## config.mk

```make
export PLATFORM = ihp-sg13g2
export DESIGN_NAME = miniscope_sequencer_flat
export DESIGN_NICKNAME = d
export VERILOG_FILES = /design/src/rtl/miniscope_sequencer_if.sv /design/src/rtl/miniscope_sequencer.sv /design/src/flat_wrapper.sv
export SDC_FILE = /design/constraint.sdc
export NUM_CORES = 1
export LEC_CHECK = 0
export BUFFER_PORTS_ARGS = -buffer_cell sg13g2_buf_2
export CORE_MARGIN = 20
export CORE_UTILIZATION = 46
export DETAILED_ROUTE_END_ITERATION = 8
export GPL_TIMING_DRIVEN = 0
export PLACE_DENSITY = 0.8
export SETUP_SLACK_MARGIN = 0.3
export SLEW_MARGIN = 40
export SYNTH_ARGS = -nofsm -noshare
export SYNTH_HDL_FRONTEND = slang
export SYNTH_SLANG_ARGS = --single-unit
```

## constraint.sdc

```tcl
create_clock -name clock -period 1.8 [get_ports clock]
set_input_delay 0.36 -clock clock [delete_from_list [all_inputs] [get_ports clock]]
set_output_delay 0.36 -clock clock [all_outputs]
set_load 0.02 [all_outputs]
```

## src/rtl/miniscope_sequencer_if.sv

```systemverilog
// Readout stream from the miniscope sequencer toward the DMB readout mux.
// Valid/ready handshake; the sequencer is the master.
interface miniscope_sequencer_if #(parameter int DW = 16);
  logic          rd_valid;
  logic          rd_ready;
  logic [DW-1:0] rd_data;
  logic          rd_last;

  modport master (output rd_valid, rd_data, rd_last, input  rd_ready);
  modport slave  (input  rd_valid, rd_data, rd_last, output rd_ready);
endinterface

```

## src/rtl/miniscope_sequencer.sv

```systemverilog
// Miniscope FIFO RAM address/readout controller: continuous circular write,
// triggered look-back readout streamed out through a valid/ready port.
module miniscope_sequencer #(
  parameter int RAM_ADRB  = 11,
  parameter int RAM_WIDTH = 8
) (
  input  logic                   clock,
  input  logic                   reset_n,
  input  logic [2*RAM_WIDTH-1:0] mini_data,
  input  logic                   mini_wr_en,
  input  logic [4:0]             mini_tbins,
  input  logic [RAM_ADRB-1:0]    mini_offset,
  input  logic                   mini_trig,
  input  logic                   err_clr,
  output logic                   fifo_wen,
  output logic [RAM_ADRB-1:0]    fifo_wadr_mini,
  output logic [2*RAM_WIDTH-1:0] fifo_wdata_mini,
  output logic [RAM_ADRB-1:0]    fifo_radr_mini,
  input  logic [2*RAM_WIDTH-1:0] fifo_rdata_mini,
  input  logic [1:0]             parity_err_mini,
  output logic                   mini_busy,
  output logic [7:0]             drop_cnt,
  output logic                   parity_err_sticky,
  miniscope_sequencer_if.master  rd
);

  typedef enum logic [1:0] {IDLE, ARM, READ, DONE} state_t;

  state_t                 r_state;
  logic                   r_wen;
  logic [RAM_ADRB-1:0]    r_wadr;
  logic [2*RAM_WIDTH-1:0] r_wdata;
  logic [RAM_ADRB-1:0]    r_radr;
  logic [4:0]             r_n;
  logic [4:0]             r_k;
  logic                   r_rd_valid;
  logic                   r_rd_last;
  logic                   r_busy;
  logic [7:0]             r_drop;
  logic                   r_sticky;

  logic w_accept;
  logic w_step;

  assign w_accept = r_rd_valid & rd.rd_ready;
  // Look ahead by one on a non-final accept so the RAM's registered output
  // already holds the next word when radr advances: no bubble between words.
  assign w_step   = w_accept & ~r_rd_last;

  assign fifo_wen          = r_wen;
  assign fifo_wadr_mini    = r_wadr;
  assign fifo_wdata_mini   = r_wdata;
  assign fifo_radr_mini    = r_radr + {{(RAM_ADRB-1){1'b0}}, w_step};
  assign rd.rd_valid       = r_rd_valid;
  assign rd.rd_data        = fifo_rdata_mini;
  assign rd.rd_last        = r_rd_last;
  assign mini_busy         = r_busy;
  assign drop_cnt          = r_drop;
  assign parity_err_sticky = r_sticky;

  always_ff @(posedge clock) begin
    if (!reset_n) begin
      r_state    <= IDLE;
      r_wen      <= 1'b0;
      r_wadr     <= '0;
      r_wdata    <= '0;
      r_radr     <= '0;
      r_n        <= '0;
      r_k        <= '0;
      r_rd_valid <= 1'b0;
      r_rd_last  <= 1'b0;
      r_busy     <= 1'b0;
      r_drop     <= '0;
      r_sticky   <= 1'b0;
    end else begin
      r_wdata <= mini_data;
      r_wen   <= mini_wr_en;
      if (r_wen) r_wadr <= r_wadr + 1'b1;

      if (mini_trig && r_busy && (r_drop != 8'hFF)) r_drop <= r_drop + 8'd1;

      // A parity error on an accepted word beats a coincident clear.
      if (w_accept && (|parity_err_mini)) r_sticky <= 1'b1;
      else if (err_clr)                   r_sticky <= 1'b0;

      case (r_state)
        IDLE: begin
          if (mini_trig && (mini_tbins != 5'd0)) begin
            r_radr  <= r_wadr - mini_offset;
            r_n     <= mini_tbins;
            r_busy  <= 1'b1;
            r_state <= ARM;
          end
        end
        ARM: begin
          r_rd_valid <= 1'b1;
          r_rd_last  <= (r_n == 5'd1);
          r_k        <= '0;
          r_state    <= READ;
        end
        READ: begin
          if (w_accept) begin
            if (r_rd_last) begin
              r_rd_valid <= 1'b0;
              r_rd_last  <= 1'b0;
              r_state    <= DONE;
            end else begin
              r_radr    <= r_radr + 1'b1;
              r_k       <= r_k + 5'd1;
              r_rd_last <= ((r_k + 5'd2) == r_n);
            end
          end
        end
        DONE: begin
          r_busy  <= 1'b0;
          r_state <= IDLE;
        end
        default: r_state <= IDLE;
      endcase
    end
  end

endmodule

```

## src/flat_wrapper.sv

```systemverilog
// flat-port wrapper written by rule: the top's interface ports become plain ports
module miniscope_sequencer_flat 
#(
  parameter int RAM_ADRB  = 11,
  parameter int RAM_WIDTH = 8
)
  (clock, reset_n, mini_data, mini_wr_en, mini_tbins, mini_offset, mini_trig, err_clr, fifo_wen, fifo_wadr_mini, fifo_wdata_mini, fifo_radr_mini, fifo_rdata_mini, parity_err_mini, mini_busy, drop_cnt, parity_err_sticky, rd_rd_valid, rd_rd_data, rd_rd_last, rd_rd_ready);
  miniscope_sequencer_if #(.DW(16)) rd_i ();
  input  logic clock;
  input  logic reset_n;
  input  logic [2*RAM_WIDTH-1:0] mini_data;
  input  logic mini_wr_en;
  input  logic [4:0] mini_tbins;
  input  logic [RAM_ADRB-1:0] mini_offset;
  input  logic mini_trig;
  input  logic err_clr;
  output logic fifo_wen;
  output logic [RAM_ADRB-1:0] fifo_wadr_mini;
  output logic [2*RAM_WIDTH-1:0] fifo_wdata_mini;
  output logic [RAM_ADRB-1:0] fifo_radr_mini;
  input  logic [2*RAM_WIDTH-1:0] fifo_rdata_mini;
  input  logic [1:0] parity_err_mini;
  output logic mini_busy;
  output logic [7:0] drop_cnt;
  output logic parity_err_sticky;
  output wire logic [$bits(rd_i.rd_valid)-1:0] rd_rd_valid;
  output wire logic [$bits(rd_i.rd_data)-1:0] rd_rd_data;
  output wire logic [$bits(rd_i.rd_last)-1:0] rd_rd_last;
  input wire logic [$bits(rd_i.rd_ready)-1:0] rd_rd_ready;
  assign rd_rd_valid = rd_i.rd_valid;
  assign rd_rd_data = rd_i.rd_data;
  assign rd_rd_last = rd_i.rd_last;
  assign rd_i.rd_ready = rd_rd_ready;
  miniscope_sequencer #(.RAM_ADRB(RAM_ADRB), .RAM_WIDTH(RAM_WIDTH)) u_core (.clock(clock), .reset_n(reset_n), .mini_data(mini_data), .mini_wr_en(mini_wr_en), .mini_tbins(mini_tbins), .mini_offset(mini_offset), .mini_trig(mini_trig), .err_clr(err_clr), .fifo_wen(fifo_wen), .fifo_wadr_mini(fifo_wadr_mini), .fifo_wdata_mini(fifo_wdata_mini), .fifo_radr_mini(fifo_radr_mini), .fifo_rdata_mini(fifo_rdata_mini), .parity_err_mini(parity_err_mini), .mini_busy(mini_busy), .drop_cnt(drop_cnt), .parity_err_sticky(parity_err_sticky), .rd(rd_i));
endmodule
```

==> results of run 1 <==
==> sequential cells by signal, summed over array words and instances (netlist names) <==
signal,count
u_core.drop_cnt,8
u_core.fifo_wadr_mini,11
u_core.fifo_wdata_mini,16
u_core.fifo_wen,1
u_core.mini_busy,1
u_core.parity_err_sticky,1
u_core.r_k,5
u_core.r_n,5
u_core.r_radr,11
u_core.r_state,2
u_core.rd.rd_last,1
u_core.rd.rd_valid,1
==> placed cells by master (no fill, tap or decap), drive strengths merged, types with 9 or more instances in the layout <==
master and count:
and2 24, dfrbpq 63, nor3 9, buf 222
nor2b 15, nor2 59, nand2 36, nand3 18
xnor2 26, nor4 9, o21ai 25, a22oi 10
inv 17, xor2 21, nand2b 11, a21oi 28
tiehi 63
==> worst paths after layout <==
| path | startpoint | to | slack, ps |
|---|---|---|---|
| setup / recovery | u_core.r_radr[0] | fifo_radr_mini[8] | -190 |
| hold / removal | mini_data[5] | u_core.fifo_wdata_mini[5] | 180 |
| setup reg to reg | u_core.r_radr[0] | u_core.r_radr[10] | 280 |
| hold reg to reg | u_core.drop_cnt[7] | u_core.drop_cnt[7] | 330 |
==> where the power goes <==
| group | total [W] | internal [W] | switching (W) |
|---|---|---|---|
| clock | 0.00105 | 0.000669 | 0.000383 |
| combinational | 0.000432 | 0.000192 | 0.000240 |
| sequential | 0.00200 | 0.00197 | 0.0000316 |
==> logic make-up (layout without fill, tap and decap cells) <==
kind of cell | count (synthesis) | in the layout | share of synthesized area
DFF | 63 | 63 | 0.446
AOI/OAI and AO/OA | 79 | 79 | 0.117
muxes | 2 | 2 | 0.00524
xor gates and xnor gates | 47 | 47 | 0.0985
and+or+nand+nor | 207 | 207 | 0.261
other | 1 | 63 | 0.00105
buffers and inverters | 61 | 239 | 0.0710
==> routing by layer <==
| layer | vias to the layer above | share of wire | global-route usage |
|---|---|---|---|
| Metal5 | - | 0.00012 | 0 |
| Metal4 | 2 | 0.052 | 0.00434 |
| Metal3 | 148 | 0.39 | 0.111 |
| Metal2 | 1617 | 0.56 | 0.214 |
| Metal1 | 1990 | - | - |
==> layout make-up <==
class,instances,area (um2)
Fill cell,703,4960
Multi-Input combinational cell,335,3420
Sequential cell,63,3100
Timing Repair Buffer,160,1480
Tie cell,63,457
Buffer,45,434
Clock buffer,17,392
Inverter,16,87.1
Clock inverter,1,5.44
==> worst max-delay path: cells and delay by family (launching register included) <==
kind | cells | cell delay, ps
buf+inv | 6 | 610
simple gates | 3 | 420
xor+xnor | 1 | 100
flops | 1 | 200
==> through the flow <==
stage	total power, W	hold WS [ps]	instance area, um2	std cells
2_1_floorplan	0.00226	295	7370	522
4_1_cts	0.00348	170	9040	676
3_5_place_dp	0.00241	318	8430	641
5_1_grt	0.00360	152	9380	700
3_3_place_gp	0.00239	296	8320	626
6_report	0.00349	182	9380	700
==> timing repair <==
item                       4_1_cts  5_1_grt
setup endpoints to repair       23       22
resized for setup               21       34
pin swaps                        9       15
setup buffers                   17       24
==> impl_metrics.csv, run 1 <==
group,metric,value,unit
worst_hold_path,whs_path_depth,2,
route,drt_iter0_drc,204,
synth,ys.warnings.count,1,
route,wl_metal2,9050,um
route,wl_per_cell,23.1,um
worst_hold_path,holdCritPathClass,"in -> reg",
worst_setup_path,cpMostUsedCell,"buf_8",
cts,clock_latency,330,ps
finish,layout-drive-gt1-share,0.261,
timing,skew,7.04,ps
die,row_count,31,
synth,synthTopCellsByCount,"dfrbpq_1, nor2_1, buf_1",
status,failed_checks,"max-fanout violations, negative setup slack",
timing,max-slew-margin-rel,0.906,
cts,tritoncts,"built",
synth,synth_top_area_share,0.446,
synth,yosysMostFrequentCell,"dfrbpq_1",
place,routabilityCongestion,0.543,
synth,yosysUniqueCellTypes,34,
synth,yosys.area.top_type,"dfrbpq_1",
die,core_area,14300,um2
route,vias_per_cell,5.37,
finish,nNetsFinal,757,
cts,clkTransAtPathRegs,30,ps
die,die_x,163,um
global_route,grt_first_pass_wirelength,23400,um
worst_setup_path,worst_ep_required_time,1440,ps
die,dieHeight,163,um
route,dr_wl_metal3,6270,um
worst_setup_path,path_class,"reg -> out",
worst_setup_path,crit_slowest_cell,"dfrbpq_1",
run,max-cap-violations,0,
power,powerDensity,372,nW/um2
finish,area_delta_synth_final,35.5,%
route,first_pass_iters,4,
global_route,grt_max_degree,17,
worst_setup_path,path_max_fanout,3,
timing,rsz0062_at_grt,"true",
global_route,grt_pass1_vias,3598,
synth,seq_area_frac_synth,0.446,
worst_setup_path,crit_chain,"buf_8 > and4_1 > buf_8 > nand4_1 > buf_2 > buf_8 > nor3_2 > buf_1 > xor2_1 > buf_2",
cts,cts_hold_repair.buffers,0,
timing,final-hold-violation-count,0,
timing,worst_pin_slew,235,ps
worst_setup_path,startpoint_type,"flip-flop",
route,wl_metal4,848,um
power,static-leakage-power,376,nW
synth,syn_area,6920,um2
route,drc,0,
die,taps,0,
synth,synth.avg_cell_area,15.1,um2
route,vias,3757,
worst_setup_path,cp.arrival,1630,ps
die,die-area,26500,um2
cts,clockBufferDepth,2,
global_route,antenna_found_initial,0,
power,ir_worst_vdd,0.00689,V
place,numPortBuffers,104,
timing,drv_fanout,1,
cts,cts_root_buf,"buf_4",
global_route,track_usage,0.0789,
timing,fin_setup_tns,-843,ps
timing,min_period,1990,ps
synth,ys_ff_latch,63,
worst_setup_path,cp-end-kind,"primary output",
status,status,"finished, violations left",
cts,cts_buffers,17,
finish,post-route-util,0.654,
synth,synthFlopType,"dfrbpq_1",
die,io_pins,123,
cts,clock-sinks,63,
route,ant_nets,0,
finish,antenna_cells,0,
die,initial_core_util,0.483,
worst_setup_path,r2r_cells,12,
timing,timing.fmax,501,MHz
worst_setup_path,worst_path_largest_cell_delay,200,ps
place,hpwl,12600,um
place,place_ws,-123,ps
timing,fin_ws,-195,ps
cts,htreeDepth,4,
synth,netlist_instances,460,
timing,setup_violations,6,
route,drt-total-wl,16200,um
global_route,grt-ovfl-total,0,
synth,yosys-top-cells-area,"dfrbpq_1, nor2_1, xnor2_1, xor2_1, buf_1",
timing,fin_crit_sh,1.11,
timing,final_max_slew_viol_count,0,
No activity file was read; power rests on OpenSTA's default activity.
==> run 2: changes to the inputs <==
--- a/config.mk
+++ b/config.mk
@@ -8,6 +8,7 @@
 export BUFFER_PORTS_ARGS = -buffer_cell sg13g2_buf_2
 export CORE_MARGIN = 20
 export CORE_UTILIZATION = 46
+export CTS_BUF_LIST = sg13g2_buf_8
 export DETAILED_ROUTE_END_ITERATION = 8
 export GPL_TIMING_DRIVEN = 0
 export PLACE_DENSITY = 0.8
==> run 2 against run 1 <==
  * The run still ends with max-fanout violations, negative setup slack unresolved
  * Clock power barely moved
  * Non-clock buffer count shrank 1
  * Clock skew is 1.8 ps lower
  * Clock-buffer cell count unchanged
  * Final area is 1.0% lower
  * Fmax rose by 4.2%
  * Utilization fell by 0.67 points
  * Die area did not move
  * Critical path depth unchanged
  * Routed wire length barely moved
  * Highest routed layer is now Metal4
==> impl_metrics.csv, run 2 (synthesized netlist as in run 1, its figures left out) <==
group,metric,value,unit
finish,layout-drive-gt1-share,0.250,
power,switching_power,0.000656,W
route,drt-total-wl,16200,um
power,comb_power_share,0.119,
timing,worst_pin_slew,236,ps
route,vias,3710,
global_route,track_usage,0.0792,
worst_hold_path,holdCritPathClass,"in -> reg",
place,numPortBuffers,104,
finish,final_cell_area,9280,um2
power,static-leakage-power,377,nW
power,intPower,0.00284,W
worst_setup_path,reg2reg_from,"u_core.r_radr[0]",
global_route,grt_pass1_vias,3598,
die,dieHeight,163,um
finish,final_cell_mix,"buf_2, buf_1, tiehi",
timing,rsz0062_at_grt,"true",
power,powerDensity,377,nW/um2
worst_setup_path,worst_path_largest_cell_delay,190,ps
power,p_sw_frac,0.188,
worst_setup_path,cp.arrival,1550,ps
die,die_x,163,um
cts,clock-sinks,63,
timing,skew,5.21,ps
global_route,grt-ovfl-total,0,
worst_setup_path,cpMostUsedCell,"buf_8",
worst_setup_path,critPathBufInv,6,
finish,nNetsFinal,756,
die,die-area,26500,um2
worst_setup_path,crit_slowest_cell,"dfrbpq_1",
cts,cts_buffers,17,
timing,min_period,1910,ps
global_route,antenna_found_initial,0,
timing,fin_crit_sh,1.06,
die,row_count,31,
timing,drv_fanout,1,
die,taps,0,
timing,final_max_slew_viol_count,0,
worst_setup_path,worst_ep_required_time,1440,ps
timing,max-slew-margin-rel,0.906,
die,core_area,14300,um2
global_route,grt_max_degree,17,
global_route,grt_first_pass_wirelength,23500,um
worst_hold_path,worstHoldStart,"mini_data[5]",
place,hpwl,12600,um
route,drt_iter0_drc,234,
worst_setup_path,crit_chain,"buf_8 > and4_1 > buf_8 > nand4_1 > buf_2 > buf_8 > nor3_2 > buf_1 > xor2_1 > buf_2",
run,max-cap-violations,0,
cts,htreeDepth,4,
worst_setup_path,rr_endpoint,"u_core.r_radr[10]",
place,place_area,8430,um2
cts,clock_latency,220,ps
place,place_ws,-123,ps
worst_setup_path,crit_family,"buffers and inverters",
route,ant_nets,0,
cts,tritoncts,"built",
finish,largest_reg_flops,16,
timing,timing.fmax,523,MHz
status,status,"finished, violations left",
power,ir_worst_vdd,0.00679,V
die,initial_core_util,0.483,
cts,clkTransAtPathRegs,30,ps
cts,cts_root_buf,"buf_8",
power,seqPwrFrac,0.573,
finish,antenna_cells,0,
cts,clockBufferDepth,2,
route,wl_per_cell,23.1,um
worst_setup_path,r2r_cells,12,
timing,fin_ws,-114,ps
route,vias_per_cell,5.31,
route,drc,0,
timing,setup_violations,4,
power,p_clk_frac,0.307,
worst_setup_path,reg2reg_slack,300,ps
route,first_pass_iters,4,
die,io_pins,123,
worst_setup_path,startpoint_type,"flip-flop",
worst_hold_path,worstHoldEndpoint,"u_core.fifo_wdata_mini[5]",
worst_setup_path,cp-end-kind,"primary output",
finish,final_common_cell,"buf_2",
finish,area_delta_synth_final,34.1,%
timing,final-hold-violation-count,0,
status,failed_checks,"max-fanout violations, negative setup slack",
worst_hold_path,whs_path_depth,2,
worst_setup_path,path_max_fanout,3,
worst_setup_path,path_class,"reg -> out",
place,routabilityCongestion,0.543,
-- run 2: cell types whose count changed in the layout (fill, tap and decap cells not counted), sizes merged --
cell	previous run	this run
buf	222	221
-- run 2: area by class of cell --
class,count,area (um2)
flip-flops and latches,63,3100
plain buffers,45,410
clock buffers,17,401
fillers,718,5060
inverters,16,87.1
clock inverters,1,5.44
tie cells,63,457
multi-input cells,335,3410
repair buffers,159,1410
-- run 2: how the worst max path moves through the flow --
stage / from / endpoint / slack (ps) / cells past startpoint
2_1_floorplan: u_core.r_radr[2] / fifo_radr_mini[10] / 160 / 8
3_3_place_gp: u_core.r_radr[2] / fifo_radr_mini[10] / 30 / 9
3_5_place_dp: rd_rd_ready / u_core.r_radr[8] / -120 / 13
4_1_cts: u_core.r_radr[0] / fifo_radr_mini[10] / -40 / 10
5_1_grt: u_core.r_radr[0] / fifo_radr_mini[8] / -190 / 10
6_report: u_core.r_radr[0] / fifo_radr_mini[8] / -110 / 10
-- run 2: worst register-to-register path: stages, from the launching register on --
cell	delay (ps)
dfrbpq_1	190
buf_8	80
and4_1	170
buf_8	80
nand4_1	130
buf_2	130
nor2_2	60
nand3_1	90
buf_1	100
a21oi_2	70
nand2b_2	50
a221oi_1	140
nand3b_1	100
-- run 2: what timing repair did --
item	in CTS	in global routing
endpoints found under the setup margin	23	21
hold buffers	0	0
resized for setup	18	22
setup buffers	16	24
pin swaps	8	12
-- run 2: metrics by stage --
stage | utilization | hold slack (ps) | instances | TNS, ps | power [W]
4_1_cts | 0.630 | 277 | 675 | -56.7 | 0.00350
3_5_place_dp | 0.587 | 318 | 641 | -499 | 0.00241
2_1_floorplan | - | 295 | 522 | 0 | 0.00226
3_3_place_gp | 0.580 | 296 | 626 | 0 | 0.00239
5_1_grt | 0.647 | 269 | 699 | -646 | 0.00360
6_report | 0.647 | 289 | 699 | -283 | 0.00350
-- run 2: routing by layer --
metal | global-route usage | wire (um) | vias up
Metal4 | 0.00434 | 808 | 0
Metal3 | 0.110 | 6250 | 133
Metal1 | - | - | 1987
Metal2 | 0.216 | 9100 | 1590
Metal5 | 0 | 0 | -
-- run 2: power groups by stage --
stage          Sequential (W)  Combinational (W)  Clock, W
3_5_place_dp          0.00202           0.000394         0
2_1_floorplan         0.00203           0.000230         0
6_report              0.00200           0.000417   0.00107
4_1_cts               0.00200           0.000402   0.00109
3_3_place_gp          0.00201           0.000374         0
5_1_grt               0.00201           0.000454   0.00114
==> run 3: changes to the inputs <==
--- a/config.mk
+++ b/config.mk
@@ -11,7 +11,7 @@
 export CTS_BUF_LIST = sg13g2_buf_8
 export DETAILED_ROUTE_END_ITERATION = 8
 export GPL_TIMING_DRIVEN = 0
-export PLACE_DENSITY = 0.8
+export PLACE_DENSITY = 0.83
 export SETUP_SLACK_MARGIN = 0.3
 export SLEW_MARGIN = 40
 export SYNTH_ARGS = -nofsm -noshare
==> constraint.sdc (replaced) <==
create_clock -name clock -period 1.7 [get_ports clock]
set_input_delay 0.34 -clock clock [delete_from_list [all_inputs] [get_ports clock]]
set_output_delay 0.34 -clock clock [all_outputs]
set_load 0.02 [all_outputs]
==> run 3 against run 2 <==
  * The run still ends with max-fanout violations, negative setup slack unresolved
  * Register-to-register slack lost 130 ps
  * Clock power rose by 7%
  * Clock-buffer cell count stayed put
  * Critical path depth shrank 1
  * Worst hold slack worse by 20 ps
  * Final area increased by 2.7%
  * Clock skew increased by 1.5 ps
==> impl_metrics.csv, run 3 (synthesized netlist as in run 1, its figures left out) <==
group,metric,value,unit
global_route,grt_max_degree,17,
cts,clock-sinks,63,
route,wl_per_cell,23.1,um
die,dieHeight,163,um
timing,fin_ws,-168,ps
timing,final_max_slew_viol_count,0,
finish,area_delta_synth_final,37.7,%
timing,max-slew-margin-rel,0.898,
route,wl_metal4,1010,um
worst_setup_path,cpMostUsedCell,"buf_8",
worst_setup_path,worst_ep_required_time,1360,ps
place,routabilityCongestion,0.539,
timing,fin_crit_sh,1.10,
finish,antenna_cells,0,
place,numPortBuffers,104,
place,place_ws,-242,ps
die,io_pins,123,
run,max-cap-violations,0,
die,initial_core_util,0.483,
timing,min_period,1870,ps
cts,cts_buffers,17,
timing,drv_fanout,1,
power,p_total,0.00372,W
route,dr_wl_metal3,6530,um
power,ir_worst_vdd,0.00809,V
route,drt-total-wl,16700,um
finish,fillers,739,
timing,skew,6.70,ps
global_route,grt_pass1_vias,3690,
cts,clkTransAtPathRegs,30,ps
route,vias,3863,
worst_setup_path,critPathBufInv,4,
die,taps,0,
timing,setup_violations,6,
finish,largest_reg_flops,16,
power,static-leakage-power,358,nW
place,hpwl,12500,um
die,die_x,163,um
cts,cts_root_buf,"buf_8",
die,row_count,31,
route,drc,0,
cts,cts_hold_repair.buffers,0,
route,first_pass_iters,4,
worst_setup_path,reg2reg_slack,170,ps
status,status,"finished, violations left",
global_route,grt_first_pass_wirelength,24200,um
global_route,track_usage,0.0811,
cts,tritoncts,"built",
finish,post-route-util,0.665,
worst_setup_path,path_max_fanout,3,
worst_setup_path,crit_family,"simple AND/OR/NAND/NOR gates",
worst_setup_path,cp-end-kind,"primary output",
finish,layout-drive-gt1-share,0.253,
global_route,antenna_found_initial,0,
worst_setup_path,worst_path_largest_cell_delay,180,ps
finish,final_common_cell,"buf_2",
worst_setup_path,crit_chain,"buf_8 > and4_1 > buf_8 > nand4_1 > buf_1 > nor3_2 > nand2_1 > xnor2_1 > buf_2",
global_route,grt-ovfl-total,0,
worst_setup_path,startpoint_type,"flip-flop",
die,core_area,14300,um2
route,wl_metal2,9100,um
die,die-area,26500,um2
timing,timing.fmax,535,MHz
timing,worst_pin_slew,256,ps
power,powerDensity,391,nW/um2
timing,rsz0062_at_grt,"true",
route,vias_per_cell,5.37,
worst_hold_path,holdCritPathClass,"in -> reg",
route,ant_nets,0,
cts,clockBufferDepth,2,
status,failed_checks,"max-fanout violations, negative setup slack",
finish,final_cell_mix,"buf_2, buf_1, tiehi",
cts,clock_latency,220,ps
route,drt_iter0_drc,198,
worst_setup_path,cp.arrival,1530,ps
finish,nNetsFinal,777,
worst_setup_path,crit_slowest_cell,"dfrbpq_1",
cts,htreeDepth,4,
worst_setup_path,path_class,"reg -> out",
timing,final-hold-violation-count,0,
-- run 3: cell types whose count changed in the layout (fill, tap and decap cells not counted), moves of 2 or more --
cell / before / now
nand2_1: 34 / 31
buf_1: 79 / 95
nand2_2: 2 / 5
buf_8: 23 / 27
buf_4: 5 / 7
-- run 3: area by class of cell --
class                      instances  area [um2]  share of cell area
clock buffer                      17         401              0.0421
sequential                        63        3100               0.325
buffer                            45         428              0.0449
tie                               63         457              0.0480
multi-input combinational        335        3430               0.360
clock inverter                     1        5.44            0.000571
inverter                          16        87.1             0.00914
timing repair buffer             180        1620               0.170
-- run 3: final timing paths --
check                                   startpoint                   endpoint  cells past startpoint
worst max-delay path              u_core.r_radr[0]          fifo_radr_mini[9]                      9
worst min-delay path                  mini_data[2]  u_core.fifo_wdata_mini[2]                      2
worst max register to register    u_core.r_radr[0]          u_core.r_radr[10]                     11
worst min register to register  u_core.drop_cnt[7]         u_core.drop_cnt[7]                      2
-- run 3: stage by stage --
step,area [um2],hold slack [ps],cells,TNS [ps]
detailed placement,8440,309,641,-1530
global placement,8330,295,626,-47.3
CTS,9170,254,689,-461
global route,9530,241,720,-1310
floorplan,7390,295,522,0
finish,9530,269,720,-765
-- run 3: repair_timing --
item                                    CTS  global route
gates cloned                              0             0
setup buffers                            30            31
endpoints found under the setup margin   24            21
gates resized for setup                  28            23
pin swaps                                14            24
-- run 3: report_power, final --
| group | internal [W] | switching [W] | total, W |
|---|---|---|---|
| combinational | 0.000202 | 0.000256 | 0.000459 |
| clock | 0.000727 | 0.000415 | 0.00114 |
| sequential | 0.00209 | 0.0000345 | 0.00212 |
| total | 0.00302 | 0.000706 | 0.00372 |
-- run 3: per-layer routing --
layer | track usage | part of all wire
Metal2 | 0.220 | 0.55
Metal3 | 0.117 | 0.39
Metal4 | 0.000347 | 0.061
Metal5 | 0 | 0.00090
